<file path="config.mk">
export PLATFORM = ihp-sg13g2
export DESIGN_NAME = instr_encoder
export DESIGN_NICKNAME = d
export VERILOG_FILES = /design/src/rtl/cpu_pkg.sv /design/src/rtl/instr_pack.sv /design/src/rtl/instr_encoder.sv
export SDC_FILE = /design/constraint.sdc
export NUM_CORES = 1
export LEC_CHECK = 0
export ABC_AREA = 1
export BUFFER_PORTS_ARGS = -buffer_cell sg13g2_buf_2
export CORE_ASPECT_RATIO = 1.75
export CORE_UTILIZATION = 56
export CTS_BUF_LIST = sg13g2_buf_2 sg13g2_buf_4 sg13g2_buf_8
export DETAILED_ROUTE_END_ITERATION = 12
export GPL_ROUTABILITY_DRIVEN = 0
export GPL_TIMING_DRIVEN = 0
export PLACE_DENSITY_LB_ADDON = 0.12
export SLEW_MARGIN = 10
export SYNTH_ARGS = -nofsm -noshare
export SYNTH_HDL_FRONTEND = slang
export SYNTH_HIERARCHICAL = 1
export SYNTH_SLANG_ARGS = --single-unit
</file>
<file path="constraint.sdc">
create_clock -name clk -period 2.3 [get_ports clk]
set_input_delay 0.46 -clock clk [delete_from_list [all_inputs] [get_ports clk]]
set_output_delay 0.46 -clock clk [all_outputs]
set_load 0.01 [all_outputs]
</file>
<file path="src/rtl/cpu_pkg.sv">
// Shared RV32 encoding constants: op enumeration, opcode/funct fields, error codes.
package cpu_pkg;

    localparam int unsigned XLEN  = 32;
    localparam int unsigned OP_W  = 4;
    localparam int unsigned REG_W = 5;
    localparam int unsigned OPC_W = 7;
    localparam int unsigned F3_W  = 3;
    localparam int unsigned F7_W  = 7;
    localparam int unsigned ERR_W = 2;
    localparam int unsigned CNT_W = 16;

    typedef enum logic [OP_W-1:0] {
        OP_ADD    = 4'd0,
        OP_SUB    = 4'd1,
        OP_SLL    = 4'd2,
        OP_SLT    = 4'd3,
        OP_SRL    = 4'd4,
        OP_SRA    = 4'd5,
        OP_AND    = 4'd6,
        OP_ADDI   = 4'd7,
        OP_ADDUQB = 4'd8,
        OP_BEQ    = 4'd9,
        OP_LW     = 4'd10,
        OP_SW     = 4'd11,
        OP_LUI    = 4'd12,
        OP_JAL    = 4'd13,
        OP_JALR   = 4'd14,
        OP_AUIPC  = 4'd15
    } op_e;

    typedef enum logic [2:0] {
        FMT_R,
        FMT_I,
        FMT_S,
        FMT_B,
        FMT_U,
        FMT_J
    } fmt_e;

    localparam logic [OPC_W-1:0] OPC_OP      = 7'b0110011;
    localparam logic [OPC_W-1:0] OPC_CUSTOM0 = 7'b0001011;
    localparam logic [OPC_W-1:0] OPC_OP_IMM  = 7'b0010011;
    localparam logic [OPC_W-1:0] OPC_LOAD    = 7'b0000011;
    localparam logic [OPC_W-1:0] OPC_STORE   = 7'b0100011;
    localparam logic [OPC_W-1:0] OPC_BRANCH  = 7'b1100011;
    localparam logic [OPC_W-1:0] OPC_LUI     = 7'b0110111;
    localparam logic [OPC_W-1:0] OPC_AUIPC   = 7'b0010111;
    localparam logic [OPC_W-1:0] OPC_JAL     = 7'b1101111;
    localparam logic [OPC_W-1:0] OPC_JALR    = 7'b1100111;

    localparam logic [F3_W-1:0] F3_ADD_SUB = 3'b000;
    localparam logic [F3_W-1:0] F3_SLL     = 3'b001;
    localparam logic [F3_W-1:0] F3_SLT     = 3'b010;
    localparam logic [F3_W-1:0] F3_SRL_SRA = 3'b101;
    localparam logic [F3_W-1:0] F3_AND     = 3'b111;
    localparam logic [F3_W-1:0] F3_ADDI    = 3'b000;
    localparam logic [F3_W-1:0] F3_LW      = 3'b010;
    localparam logic [F3_W-1:0] F3_SW      = 3'b010;
    localparam logic [F3_W-1:0] F3_BEQ     = 3'b000;
    localparam logic [F3_W-1:0] F3_JALR    = 3'b000;

    localparam logic [F7_W-1:0] F7_BASE = 7'b0000000;
    localparam logic [F7_W-1:0] F7_ALT  = 7'b0100000;

    localparam logic [ERR_W-1:0] ERR_NONE  = 2'b00;
    localparam logic [ERR_W-1:0] ERR_UNSUP = 2'b01;
    localparam logic [ERR_W-1:0] ERR_RANGE = 2'b10;
    localparam logic [ERR_W-1:0] ERR_ALIGN = 2'b11;

    localparam logic signed [XLEN-1:0] IMM12_MIN = -32'sd2048;
    localparam logic signed [XLEN-1:0] IMM12_MAX = 32'sd2047;
    localparam logic signed [XLEN-1:0] IMMB_MIN  = -32'sd4096;
    localparam logic signed [XLEN-1:0] IMMB_MAX  = 32'sd4094;
    localparam logic signed [XLEN-1:0] IMMJ_MIN  = -32'sd1048576;
    localparam logic signed [XLEN-1:0] IMMJ_MAX  = 32'sd1048574;

    typedef struct packed {
        op_e              op;
        logic [REG_W-1:0] rd;
        logic [REG_W-1:0] rs1;
        logic [REG_W-1:0] rs2;
        logic [XLEN-1:0]  imm;
    } instr_req_t;

    function automatic logic in_range(input logic signed [XLEN-1:0] v,
                                      input logic signed [XLEN-1:0] lo,
                                      input logic signed [XLEN-1:0] hi);
        return (v >= lo) && (v <= hi);
    endfunction

endpackage

</file>
<file path="src/rtl/instr_pack.sv">
// Combinational packer: symbolic request to RV32 word plus immediate legality.
module instr_pack
    import cpu_pkg::*;
(
    input  instr_req_t       req,
    output logic [XLEN-1:0]  word_c,
    output logic             legal_c,
    output logic [ERR_W-1:0] err_code_c
);

    logic [OPC_W-1:0]        opc;
    logic [F3_W-1:0]         f3;
    logic [F7_W-1:0]         f7;
    fmt_e                    fmt;
    logic                    supported;
    logic signed [XLEN-1:0]  imm_s;
    logic [XLEN-1:0]         imm;

    assign imm   = req.imm;
    assign imm_s = $signed(req.imm);

    // Field lookup per operation.
    always_comb begin
        opc       = '0;
        f3        = '0;
        f7        = F7_BASE;
        fmt       = FMT_R;
        supported = 1'b1;
        case (req.op)
            OP_ADD:    begin opc = OPC_OP;      f3 = F3_ADD_SUB; end
            OP_SUB:    begin opc = OPC_OP;      f3 = F3_ADD_SUB; f7 = F7_ALT; end
            OP_SLL:    begin opc = OPC_OP;      f3 = F3_SLL;     end
            OP_SLT:    begin opc = OPC_OP;      f3 = F3_SLT;     end
            OP_SRL:    begin opc = OPC_OP;      f3 = F3_SRL_SRA; end
            OP_SRA:    begin opc = OPC_OP;      f3 = F3_SRL_SRA; f7 = F7_ALT; end
            OP_AND:    begin opc = OPC_OP;      f3 = F3_AND;     end
            OP_ADDUQB: begin opc = OPC_CUSTOM0; f3 = F3_ADD_SUB; end
            OP_ADDI:   begin opc = OPC_OP_IMM;  f3 = F3_ADDI; fmt = FMT_I; end
            OP_LW:     begin opc = OPC_LOAD;    f3 = F3_LW;   fmt = FMT_I; end
            OP_JALR:   begin opc = OPC_JALR;    f3 = F3_JALR; fmt = FMT_I; end
            OP_SW:     begin opc = OPC_STORE;   f3 = F3_SW;   fmt = FMT_S; end
            OP_BEQ:    begin opc = OPC_BRANCH;  f3 = F3_BEQ;  fmt = FMT_B; end
            OP_LUI:    begin opc = OPC_LUI;     fmt = FMT_U; end
            OP_AUIPC:  begin opc = OPC_AUIPC;   fmt = FMT_U; end
            OP_JAL:    begin opc = OPC_JAL;     fmt = FMT_J; end
            default:   supported = 1'b0;
        endcase
    end

    // Immediate checks; range failure outranks misalignment.
    always_comb begin
        err_code_c = ERR_NONE;
        case (fmt)
            FMT_I, FMT_S: begin
                if (!in_range(imm_s, IMM12_MIN, IMM12_MAX)) err_code_c = ERR_RANGE;
            end
            FMT_B: begin
                if (!in_range(imm_s, IMMB_MIN, IMMB_MAX)) err_code_c = ERR_RANGE;
                else if (imm[0])                            err_code_c = ERR_ALIGN;
            end
            FMT_J: begin
                if (!in_range(imm_s, IMMJ_MIN, IMMJ_MAX)) err_code_c = ERR_RANGE;
                else if (imm[0])                            err_code_c = ERR_ALIGN;
            end
            FMT_U: begin
                if (imm[11:0] != 12'd0) err_code_c = ERR_ALIGN;
            end
            default: err_code_c = ERR_NONE;
        endcase
        if (!supported) err_code_c = ERR_UNSUP;
        legal_c = (err_code_c == ERR_NONE);
    end

    // Bit placement per format.
    always_comb begin
        word_c = '0;
        case (fmt)
            FMT_R: word_c = {f7, req.rs2, req.rs1, f3, req.rd, opc};
            FMT_I: word_c = {imm[11:0], req.rs1, f3, req.rd, opc};
            FMT_S: word_c = {imm[11:5], req.rs2, req.rs1, f3, imm[4:0], opc};
            FMT_B: word_c = {imm[12], imm[10:5], req.rs2, req.rs1, f3, imm[4:1], imm[11], opc};
            FMT_U: word_c = {imm[31:12], req.rd, opc};
            FMT_J: word_c = {imm[20], imm[10:1], imm[11], imm[19:12], req.rd, opc};
            default: word_c = '0;
        endcase
    end

endmodule

</file>
<file path="src/rtl/instr_encoder.sv">
// Sequential RV32 instruction encoder: handshake, output register, address counter, count, errors.
module instr_encoder
    import cpu_pkg::*;
#(
    parameter int unsigned          ADDR_W    = 32,
    parameter logic [ADDR_W-1:0]    BASE_ADDR = '0
) (
    input  logic               clk,
    input  logic               reset,
    input  logic               in_valid,
    output logic               in_ready,
    input  logic [OP_W-1:0]    op,
    input  logic [REG_W-1:0]   rd,
    input  logic [REG_W-1:0]   rs1,
    input  logic [REG_W-1:0]   rs2,
    input  logic [XLEN-1:0]    imm,
    input  logic               addr_load,
    input  logic [ADDR_W-1:0]  addr_in,
    output logic               out_valid,
    input  logic               out_ready,
    output logic [XLEN-1:0]    out_instr,
    output logic [ADDR_W-1:0]  out_addr,
    output logic               err,
    output logic [ERR_W-1:0]   err_code,
    output logic [CNT_W-1:0]   count
);

    instr_req_t        req;
    logic [XLEN-1:0]   word_c;
    logic              legal_c;
    logic [ERR_W-1:0]  code_c;
    logic              accept_c;
    logic              fire_c;
    logic [ADDR_W-1:0] next_addr;
    logic [ADDR_W-1:0] word_addr_c;

    assign req = '{op: op_e'(op), rd: rd, rs1: rs1, rs2: rs2, imm: imm};

    instr_pack u_pack (
        .req        (req),
        .word_c     (word_c),
        .legal_c    (legal_c),
        .err_code_c (code_c)
    );

    assign in_ready = !out_valid || out_ready;
    assign accept_c = in_valid && in_ready;
    assign fire_c   = out_valid && out_ready;

    // next_addr is the address the next accepted word will take; a load redirects it.
    assign word_addr_c = addr_load ? addr_in : next_addr;

    always_ff @(posedge clk) begin
        if (reset) begin
            out_valid <= 1'b0;
            out_instr <= '0;
            out_addr  <= BASE_ADDR;
            next_addr <= BASE_ADDR;
            err       <= 1'b0;
            err_code  <= ERR_NONE;
            count     <= '0;
        end else begin
            if (accept_c && legal_c) begin
                out_valid <= 1'b1;
                out_instr <= word_c;
                out_addr  <= word_addr_c;
                next_addr <= word_addr_c + ADDR_W'(4);
            end else begin
                if (fire_c)    out_valid <= 1'b0;
                if (addr_load) next_addr <= addr_in;
            end

            if (fire_c) count <= count + CNT_W'(1);

            err <= accept_c && !legal_c;
            if (accept_c && !legal_c) err_code <= code_c;
        end
    end

endmodule

</file>
==> metrics.md, run 1 <==
| Metric | Value |
|---|---|
| Router iterations before antenna repair | `4` |
| Clk sink count | `116` |
| Cts bufs inserted | `49` |
| Total Neg Setup Slack | `0 ns` |
| Via count | `6606` |
| Final antenna diode count | `0` |
| Worst min-delay path class | `reg2reg` |
| Post-route cell area | `16000 um^2` |
| Run status | `complete, but fails checks` |
| Setup slack after placement | `-0.525 ns` |
| Switching share of total power | `0.196` |
| Time the worst path needs with I/O delays and setup | `2.18 ns` |
| Violated checks | `max-fanout violations` |
| I/O pin count | `173` |
| Final layout net count | `1335` |
| Core region area | `20800 um^2` |
| Period utilisation layout | `0.947` |
| Headroom to the max-slew limit | `0.879` |
| Pin count of the biggest net entering global routing | `17` |
| Relative area change from synthesis to final layout | `33.8%` |
| Number of hold-slack violations in the final timing report | `0` |
| Average cell area after synthesis | `13.8 um^2` |
| Classification of the worst setup path | `in2reg` |
| Maximum clock insertion buffer count | `3` |
| Capturing element type of the critical path | `flip-flop` |
| Max-slew violation total from the final report | `0` |
| Worst setup SP type | `primary input` |
| Slack of the critical path | `0.121 ns` |
| Number of register bits inferred by synthesis | `116` |
| Crit Path Max Fanout | `5` |
| Cell Count, Final, Fillers Out | `1257` |
| Max-fanout violation count | `1` |
| Number of library cell types mapped by synthesis | `32` |
| Die outline area | `33200 um^2` |
| Number of global-route vias before repair | `6461` |
| Total number of tap cells | `0` |
| # port buffers | `170` |
| Instance count of the mapped netlist | `864` |
| Initial Util | `0.575` |
| Routed Wire Length | `28400 um` |
| Cell type with the highest aggregate area in the netlist | `dfrbpq_1` |
| Count of H-tree levels built during CTS | `5` |
| Floorplan row count | `50` |
| Detailed-route wire length per cell | `22.6 um` |
| Post-route DRC | `0` |
| Required time reported for the critical path endpoint | `2.48 ns` |
| Finish-stage setup viols | `0` |
| Power density relative to cell area | `369 nW/um^2` |
| Antenna violations before repair | `0` |
| Internal power | `0.00474 W` |
| Netlist area before placement | `11900 um^2` |
| Overall Global Routing Usage | `0.117` |
| Cells taking the most area after synthesis | `dfrbpq_1, nor2_1, o21ai_1` |
| Estimated wirelength of the detail-placed design | `22700 um` |
| Worst Path Arrival | `2.36 ns` |
| Clock Root Buffer | `buf_8` |
| Fmax | `0.459 GHz` |
| Relative contribution of combinational cells to total power | `0.106` |
| Number of instances in the placed design | `1183` |
| Warnings from Yosys | `4` |
| Primary flip-flop cell chosen by synthesis mapping | `dfrbpq_1` |
| Die height | `228 um` |
| Clock tree from TritonCTS | `done` |
| Sequential Power Share | `0.502` |
| Width of the chip | `145 um` |
| Worst slew pin tran | `0.304 ns` |
| Sw power | `0.00116 W` |
| Final worst hold slack | `0.281 ns` |
| CTS clk-pin slew, worst paths | `0.03 ns` |
| Reported max-cap violation count | `0` |
| Clk network pwr share | `0.392` |
| Leading cell type in the layout, fill and taps excluded | `buf_2` |
| Part of the Yosys area used for sequential elements | `0.476` |
| Clock latency of the later-clocked register in the worst-skew pair | `0.30 ns` |
| Commonest cells after routing, fill and taps aside | `buf_2, inv_1, nor2_1` |
| Cell area after placement | `14600 um^2` |
| First-pass GRT wire length | `43100 um` |
| Sum of overflow across all layers after global routing | `0` |
| Top cell type's share of synthesized area | `0.476` |
| Proportion of layout cells with a drive suffix above 1 | `0.225` |
| Maximum vdd drop | `4.73 mV` |
| Static leakage | `390 nW` |
| Clock Skew | `0.00665 ns` |
| Initial DRC count | `435` |
| Via/cell ratio | `5.26` |
| Final antenna-violating net count | `0` |
-- registers in the layout, summed over array words and instances (netlist names) --
name	count
next_addr	32
err	1
out_addr	32
out_instr	32
err_code	2
out_valid	1
count	16
-- repair_timing --
| action | 4_1_cts | 5_1_grt |
|---|---|---|
| gates cloned | 0 | 0 |
| setup buffers | 4 | 9 |
| pin swaps | 4 | 9 |
| setup endpoints to repair | 59 | 62 |
| hold buffers | 0 | 0 |
| gates resized for setup | 6 | 20 |
-- worst max-delay path, cell delays in order --
cell,delay [ns]
buf_2,0.07
nor2_1,0.08
inv_1,0.06
nor2_2,0.10
nand2_1,0.09
nor2_1,0.07
nand3_1,0.09
nand3_1,0.08
nand2_1,0.09
a21oi_2,0.09
nand3_1,0.10
buf_2,0.12
inv_1,0.06
nand2_2,0.07
nor2_2,0.10
nand2_2,0.11
nor3_2,0.16
nand4_1,0.16
buf_1,0.12
nor2_1,0.06
nor2_1,0.04
-- through the flow --
step	util	power, W
detailed placement	0.701	0.00359
floorplan	-	0.00332
global placement	0.690	0.00355
global route	0.769	0.00609
CTS	0.763	0.00590
finish	0.769	0.00590
-- final timing paths --
path           startpoint            end  slack [ns]  cells after the start
max reg2reg     out_valid      count[15]        0.65                      9
min          out_addr[16]   out_addr[16]        0.28                      2
max               imm[26]  next_addr[30]        0.12                     21
min reg2reg  out_addr[16]   out_addr[16]        0.28                      2
-- cells by family after synthesis --
| logic type | synth area share |
|---|---|
| buffers and inverters | 0.103 |
| AOI/OAI and AO/OA | 0.131 |
| xor gates and xnor gates | 0.00851 |
| DFF | 0.476 |
| other | 0.00122 |
| and+or+nand+nor | 0.264 |
| muxes | 0.0159 |
-- layer usage --
| metal | global-route usage | wire, um | share of wire |
|---|---|---|---|
| Metal4 | 0.0117 | 1650 | 0.058 |
| Metal5 | 0 | 0 | 0 |
| Metal2 | 0.317 | 15400 | 0.54 |
| Metal3 | 0.160 | 11300 | 0.40 |
-- power by group through the flow --
stage | Sequential, W | Clock (W) | Combinational, W
floorplan | 0.00300 | 0 | 0.000319
global placement | 0.00298 | 0 | 0.000579
detailed placement | 0.00298 | 0 | 0.000612
CTS | 0.00296 | 0.00232 | 0.000618
global route | 0.00297 | 0.00242 | 0.000699
finish | 0.00296 | 0.00231 | 0.000628
-- cell usage after synthesis (2+ instances only) --
library cell and n:
inv_1 135, nor2_1 125, dfrbpq_1 116, nand2_1 97, o21ai_1 90, a21oi_1 75
nand2b_1 42, nor3_1 42, buf_1 31, nand3_1 25, nor2b_1 13, nand2_2 9
nand4_1 8, nor2_2 7, mux2_1 5, mux2_2 5, xnor2_1 5, a22oi_1 4
and2_1 4, buf_16 4, nor3_2 4, nand3b_1 3, buf_2 2, buf_8 2
inv_4 2, tiehi 2, xor2_1 2
-- cell type report --
| class | count | area (um^2) |
|---|---|---|
| plain buffers | 39 | 474 |
| clock buffers | 49 | 1160 |
| clock inverters | 12 | 65.3 |
| fillers | 1023 | 4800 |
| inverters | 138 | 769 |
| multi-input cells | 569 | 5080 |
| flip-flops and latches | 116 | 5680 |
| tie cells | 118 | 856 |
| repair buffers | 216 | 1890 |
Note: power is estimated with default switching activity, not from simulation.
==> inputs of run 2 (changes only) <==
BUFFER_PORTS_ARGS = -buffer_cell sg13g2_buf_1   (was -buffer_cell sg13g2_buf_2)
CORE_UTILIZATION = 60   (was 56)
SLEW_MARGIN = 20   (was 10)
clock period = 2.63 ns   (was 2.3 ns; I/O delays follow)
==> metrics.md, run 2 (synthesized netlist as in run 1, its figures left out) <==
| Metric | Value |
|---|---|
| Biggest regs | `next_addr (32), out_addr (32), out_instr (32)` |
| Cell chain of the critical path | `buf_1, inv_1, nor2_2, nand2_1, nor2b_1, nor2_1, nand2_1, nand2_2, nor2_2, nand2_2, a21oi_1, nand3_1, buf_2, inv_1, nand2_2, nor2_2, nand2_2, nor3_2, nand4_1, nand2_1, nand2_1, nor2_1` |
| Proportion of layout cells with a drive suffix above 1 | `0.0728 (-0.152)` |
| Post-route cell area | `15500 um^2 (-2.8%)` |
| Overall Global Routing Usage | `0.125 (+0.00797)` |
| Commonest cells after routing, fill and taps aside | `buf_1, inv_1, nor2_1` |
| Finish-stage setup viols | `0 (unchanged)` |
| End of the worst register-to-register path | `count[15]` |
| Die outline area | `31400 um^2 (-5.4%)` |
| Setup slack after placement | `-0.185 ns (+0.341 ns)` |
| Clk sink count | `116 (unchanged)` |
| Run status | `complete, but fails checks` |
| Width of the chip | `142 um (-2.6%)` |
| Clock tree from TritonCTS | `done` |
| Worst Reg-to-Reg Cells | `9 (unchanged)` |
| Max-slew violation total from the final report | `0 (unchanged)` |
| Internal power | `0.00411 W (-13%)` |
| Clock Skew | `0.00626 ns (-0.000390 ns)` |
| Sw power | `0.000994 W (-14%)` |
| Required time reported for the critical path endpoint | `2.80 ns (+0.32 ns)` |
| Leading cell type in the layout, fill and taps excluded | `buf_1` |
| Period utilisation layout | `0.933` |
| Classification of the worst setup path | `in2reg` |
| Worst slew pin tran | `0.326 ns (+0.0224 ns)` |
| Sum of overflow across all layers after global routing | `0 (unchanged)` |
| Headroom to the max-slew limit | `0.870 (-0.00893)` |
| Relative area change from synthesis to final layout | `30.0%` |
| Register-to-register setup slack | `0.95 ns (+0.30 ns)` |
| Routed Wire Length | `28300 um (-0.11%)` |
| Slack of the critical path | `0.176 ns (+0.0552 ns)` |
| Final antenna diode count | `0 (unchanged)` |
| Reported max-cap violation count | `0 (unchanged)` |
| Worst flop-to-flop path startpoint | `out_valid` |
| Detailed-route wire length per cell | `22.7 um (+0.45%)` |
| Maximum vdd drop | `5.95 mV (+26%)` |
| Fmax | `0.408 GHz` |
| Static leakage | `333 nW (-15%)` |
| Worst min-delay path startpoint | `out_addr[16]` |
| CTS clk-pin slew, worst paths | `0.02 ns (about the same)` |
| Total Neg Setup Slack | `0 ns (unchanged)` |
| Cell area after placement | `14300 um^2 (-2.1%)` |
| Antenna violations before repair | `0 (unchanged)` |
| Pin count of the biggest net entering global routing | `17 (unchanged)` |
| Initial DRC count | `432 (-0.69%)` |
| I/O pin count | `173 (unchanged)` |
| Clock Root Buffer | `buf_8` |
| Die height | `222 um (-2.9%)` |
| Final layout net count | `1328 (-0.52%)` |
| Largest stage delay, worst path | `0.21 ns (+0.05 ns)` |
| Total number of tap cells | `0 (unchanged)` |
| Switching share of total power | `0.195 (-0.00127)` |
| Worst setup SP type | `primary input` |
| Via count | `6810 (+3.1%)` |
| Relative contribution of combinational cells to total power | `0.100 (-0.006)` |
| Count of H-tree levels built during CTS | `5 (unchanged)` |
| Clock latency of the later-clocked register in the worst-skew pair | `0.30 ns (about the same)` |
| Core region area | `19600 um^2 (-5.4%)` |
| Sequential Power Share | `0.507 (+0.005)` |
| Worst Path Arrival | `2.63 ns (+0.27 ns)` |
| Library cell contributing the largest single delay on the critical path | `nand4_1` |
| Power density relative to cell area | `329 nW/um^2 (-11%)` |
| Via/cell ratio | `5.45 (+3.7%)` |
| Capturing element type of the critical path | `flip-flop` |
| # port buffers | `170 (unchanged)` |
| Time the worst path needs with I/O delays and setup | `2.45 ns` |
| Crit Path Max Fanout | `7 (+2)` |
| Final antenna-violating net count | `0 (unchanged)` |
| Cts bufs inserted | `49 (unchanged)` |
| Number of global-route vias before repair | `6571 (+1.7%)` |
| Floorplan row count | `49 (-2.0%)` |
| Number of hold-repair buffers added at the cts stage | `0 (unchanged)` |
| Clk network pwr share | `0.393 (about the same)` |
| Estimated wirelength of the detail-placed design | `23000 um (+0.92%)` |
| Maximum clock insertion buffer count | `3 (unchanged)` |
| Worst min-delay path class | `reg2reg` |
| Number of filler cells placed in the layout | `943 (-7.8%)` |
| Max-fanout violation count | `1 (unchanged)` |
| Initial Util | `0.608 (+0.0330)` |
| Worst min-delay path endpoint | `out_addr[16]` |
| Worst hold path depth | `2 (unchanged)` |
| Router iterations before antenna repair | `5 (+1)` |
| Violated checks | `max-fanout violations` |
| First-pass GRT wire length | `43600 um (+1.1%)` |
| Number of hold-slack violations in the final timing report | `0 (unchanged)` |
| Post-layout utilization of the core | `0.791 (+0.0215)` |
| Setup repair after global routing missed its margin | `no` |
| Post-route DRC | `0 (unchanged)` |
run 2: power groups by stage:
stage / registers, W / logic (W) / clock network [W]
5_1_grt: 0.00260 / 0.000572 / 0.00211
3_3_place_gp: 0.00260 / 0.000472 / 0
4_1_cts: 0.00259 / 0.000508 / 0.00202
6_report: 0.00259 / 0.000510 / 0.00201
2_1_floorplan: 0.00262 / 0.000279 / 0
3_5_place_dp: 0.00261 / 0.000503 / 0
run 2: worst max-delay path by stage:
stage                          to  startpoint  slack, ns  depth (start not counted)
floorplan           next_addr[10]     imm[13]       0.44                         22
global placement    next_addr[28]       op[0]      -0.17                         20
detailed placement  next_addr[28]       op[0]      -0.18                         20
CTS                 next_addr[28]       op[0]       0.13                         20
global route        next_addr[30]       op[1]      0.004                         23
finish              next_addr[30]       op[3]       0.18                         22
run 2: layout make-up:
type	count	area (um^2)	area share
Timing Repair Buffer	209	1520	0.0976
Sequential cell	116	5680	0.366
Clock inverter	12	65.3	0.00420
Inverter	138	764	0.0492
Clock buffer	49	1160	0.0744
Multi-Input combinational cell	569	5020	0.323
Tie cell	118	856	0.0551
Buffer	39	474	0.0305
run 2: metal layers:
layer	track usage	routed length [um]	up-vias
Metal3	0.166	10800	307
Metal4	0.0138	2370	3
Metal2	0.340	15100	3008
Metal5	0	24	-
Metal1	-	-	3492
run 2: per-stage QoR:
stage	hold slack, ns	total power, W	std cells
6_report	0.282	0.00511	1250
5_1_grt	0.296	0.00527	1250
4_1_cts	0.283	0.00512	1244
3_5_place_dp	0.276	0.00311	1183
3_3_place_gp	0.272	0.00307	1150
2_1_floorplan	0.290	0.00290	980
run 2: repair_timing:
item,in CTS,in global routing
gates resized for setup,0,3
endpoints found under the setup margin,0,16
setup buffers,0,6
run 2: worst max-delay path: cells and delay by family:
family	cells	cell delay [ns]
AOI/OAI and AO/OA	1	0.09
and+or+nand+nor	17	1.56
buffers and inverters	4	0.43
==> inputs of run 3 (changes only) <==
CORE_UTILIZATION = 59   (was 60)
CTS_BUF_LIST = sg13g2_buf_16   (was sg13g2_buf_2 sg13g2_buf_4 sg13g2_buf_8)
MAX_ROUTING_LAYER = Metal4   (was default)
==> metrics.md, run 3 (synthesized netlist as in run 1, its figures left out) <==
| Metric | Value |
|---|---|
| Maximum vdd drop | `6.85 mV (+15%)` |
| Routed Wire Length | `31300 um (+10%)` |
| Estimated wirelength of the detail-placed design | `22800 um (-0.67%)` |
| Final layout net count | `1329 (+0.075%)` |
| Max-slew violation total from the final report | `0 (unchanged)` |
| Static leakage | `328 nW (-1.4%)` |
| I/O pin count | `173 (unchanged)` |
| Count of H-tree levels built during CTS | `5 (unchanged)` |
| Total Neg Setup Slack | `0 ns (unchanged)` |
| First-pass GRT wire length | `48100 um (+10%)` |
| Worst hold path depth | `2 (unchanged)` |
| Max-fanout violation count | `1 (unchanged)` |
| Global route hottest layer | `Metal2` |
| Core region area | `19800 um^2 (+0.90%)` |
| Register-to-register setup slack | `0.88 ns (-0.07 ns)` |
| Fmax | `0.402 GHz (-1.4%)` |
| Initial Util | `0.603 (-0.00545)` |
| Capturing element type of the critical path | `flip-flop` |
| Final antenna-violating net count | `0 (unchanged)` |
| Sum of overflow across all layers after global routing | `0 (unchanged)` |
| End of the worst register-to-register path | `count[15]` |
| Relative area change from synthesis to final layout | `39.2%` |
| Reported max-cap violation count | `0 (unchanged)` |
| Overall Global Routing Usage | `0.185 (+0.0603)` |
| Die outline area | `31800 um^2 (+1.4%)` |
| Worst min-delay path startpoint | `out_instr[16]` |
| Proportion of layout cells with a drive suffix above 1 | `0.0759 (+0.00314)` |
| Time the worst path needs with I/O delays and setup | `2.49 ns (+0.0338 ns)` |
| Period utilisation layout | `0.946 (+0.0128)` |
| Crit Path Max Fanout | `7 (unchanged)` |
| Biggest regs | `next_addr (32), out_addr (32), out_instr (32)` |
| Clk sink count | `116 (unchanged)` |
| Clock tree from TritonCTS | `done` |
| Width of the chip | `143 um (+0.64%)` |
| Headroom to the max-slew limit | `0.875 (+0.00454)` |
| Clock Root Buffer | `buf_16` |
| Violated checks | `max-fanout violations` |
| Classification of the worst setup path | `in2reg` |
| Worst Path Arrival | `2.64 ns (about the same)` |
| Worst Reg-to-Reg Cells | `9 (unchanged)` |
| Number of filler cells placed in the layout | `784 (-17%)` |
| Final worst hold slack | `0.280 ns (-0.00225 ns)` |
| Commonest cells after routing, fill and taps aside | `buf_1, inv_1, nor2_1` |
| Power density relative to cell area | `405 nW/um^2 (+23%)` |
| Via/cell ratio | `5.58 (+2.5%)` |
| Worst slew pin tran | `0.315 ns (-0.0114 ns)` |
| Floorplan row count | `49 (unchanged)` |
| Router iterations before antenna repair | `4 (-1)` |
| Die height | `223 um (+0.71%)` |
| Post-route DRC | `0 (unchanged)` |
| Maximum clock insertion buffer count | `3 (unchanged)` |
| Initial DRC count | `520 (+20%)` |
| Fraction of Metal4 tracks used by global routing | `0.0130 (-0.000734)` |
| Total number of tap cells | `0 (unchanged)` |
| Cts bufs inserted | `49 (unchanged)` |
| Worst setup SP type | `primary input` |
| Clock Skew | `0.00439 ns (-0.00187 ns)` |
| Routing usage on Metal2 | `0.371 (+0.0303)` |
| Via count | `6985 (+2.6%)` |
| Detailed-route wire length per cell | `25.0 um (+10%)` |
| Number of hold-slack violations in the final timing report | `0 (unchanged)` |
| Finish-stage setup viols | `0 (unchanged)` |
| GR Metal3 Demand/Resource | `0.174 (+0.00803)` |
| Worst min-delay path class | `reg2reg` |
| Clock latency of the later-clocked register in the worst-skew pair | `0.28 ns (-0.02 ns)` |
| Run status | `complete, but fails checks` |
| Timing startpoint of the critical path | `op[1]` |
| CTS clk-pin slew, worst paths | `0.02 ns (about the same)` |
| Leading cell type in the layout, fill and taps excluded | `buf_1` |
| Required time reported for the critical path endpoint | `2.78 ns (-0.02 ns)` |
| Antenna violations before repair | `0 (unchanged)` |
| Pin count of the biggest net entering global routing | `17 (unchanged)` |
| # port buffers | `170 (unchanged)` |
| Worst min-delay path endpoint | `out_instr[16]` |
| Final antenna diode count | `0 (unchanged)` |
| Number of global-route vias before repair | `6829 (+3.9%)` |
| Worst flop-to-flop path startpoint | `out_valid` |
-- run 3: cell count changes in the layout (fill, tap and decap cells not counted), sizes merged --
cell  previous run  this run
buf            297       298
-- run 3: critical path: stages --
cell and delay (ns):
buf_1 0.12, nand2_1 0.07, inv_1 0.07, nand2_1 0.04, nand2_1 0.10, nor2b_1 0.09
nor2_1 0.06, nand2_1 0.05, nand2_2 0.05, nor2_2 0.05, nand2_2 0.06, a21oi_1 0.09
nand3_1 0.10, buf_2 0.13, inv_1 0.06, nand2_2 0.11, nor2_2 0.13, nand2_2 0.13
nor3_2 0.19, nand4_1 0.21, nand2_1 0.06, nand2_1 0.05, nor2_1 0.07
-- run 3: through the flow --
step / instances / worst slack [ns] / instance area (um^2) / util / total power [W]
after floorplan: 980 / 0.444 / 12800 / - / 0.00290
after global placement: 1150 / -0.144 / 14000 / 0.707 / 0.00307
after detailed placement: 1183 / -0.181 / 14300 / 0.719 / 0.00311
after CTS: 1244 / 0.0792 / 16500 / 0.835 / 0.00672
after global routing: 1251 / -0.0293 / 16600 / 0.839 / 0.00690
final: 1251 / 0.143 / 16600 / 0.839 / 0.00673
-- run 3: report_power, final --
part           total, W  switching (W)  internal, W
Clock           0.00361       0.000901      0.00271
Sequential      0.00259      0.0000359      0.00256
Combinational  0.000526       0.000340     0.000186
-- run 3: repair_timing --
item	CTS	global route
hold buffers	0	0
setup buffers	0	7
resized for setup	0	7
setup endpoints to repair	0	22
endpoints found under the hold margin	0	0
-- run 3: worst max-delay path by stage --
| stage | endpoint | slack, ns |
|---|---|---|
| after CTS | next_addr[28] | 0.08 |
| after global routing | next_addr[30] | -0.03 |
| after floorplan | next_addr[10] | 0.44 |
| final | next_addr[30] | 0.14 |
| after detailed placement | next_addr[28] | -0.18 |
| after global placement | next_addr[28] | -0.14 |
-- run 3: area by class of cell --
| class | instances | area, um^2 | area share |
|---|---|---|---|
| tie cells | 118 | 856 | 0.0515 |
| repair buffers | 210 | 1530 | 0.0918 |
| flip-flops and latches | 116 | 5680 | 0.342 |
| inverters | 138 | 764 | 0.0459 |
| plain buffers | 39 | 474 | 0.0285 |
| multi-input cells | 569 | 5030 | 0.303 |
| clock inverters | 12 | 65.3 | 0.00393 |
| clock buffers | 49 | 2220 | 0.134 |
-- run 3: per-layer routing --
| layer | up-vias | part of all wire | routed length, um |
|---|---|---|---|
| Metal1 | 3491 | - | - |
| Metal2 | 3156 | 0.55 | 17200 |
| Metal3 | 338 | 0.37 | 11700 |
| Metal4 | 0 | 0.076 | 2370 |
| Metal5 | - | 0 | 0 |
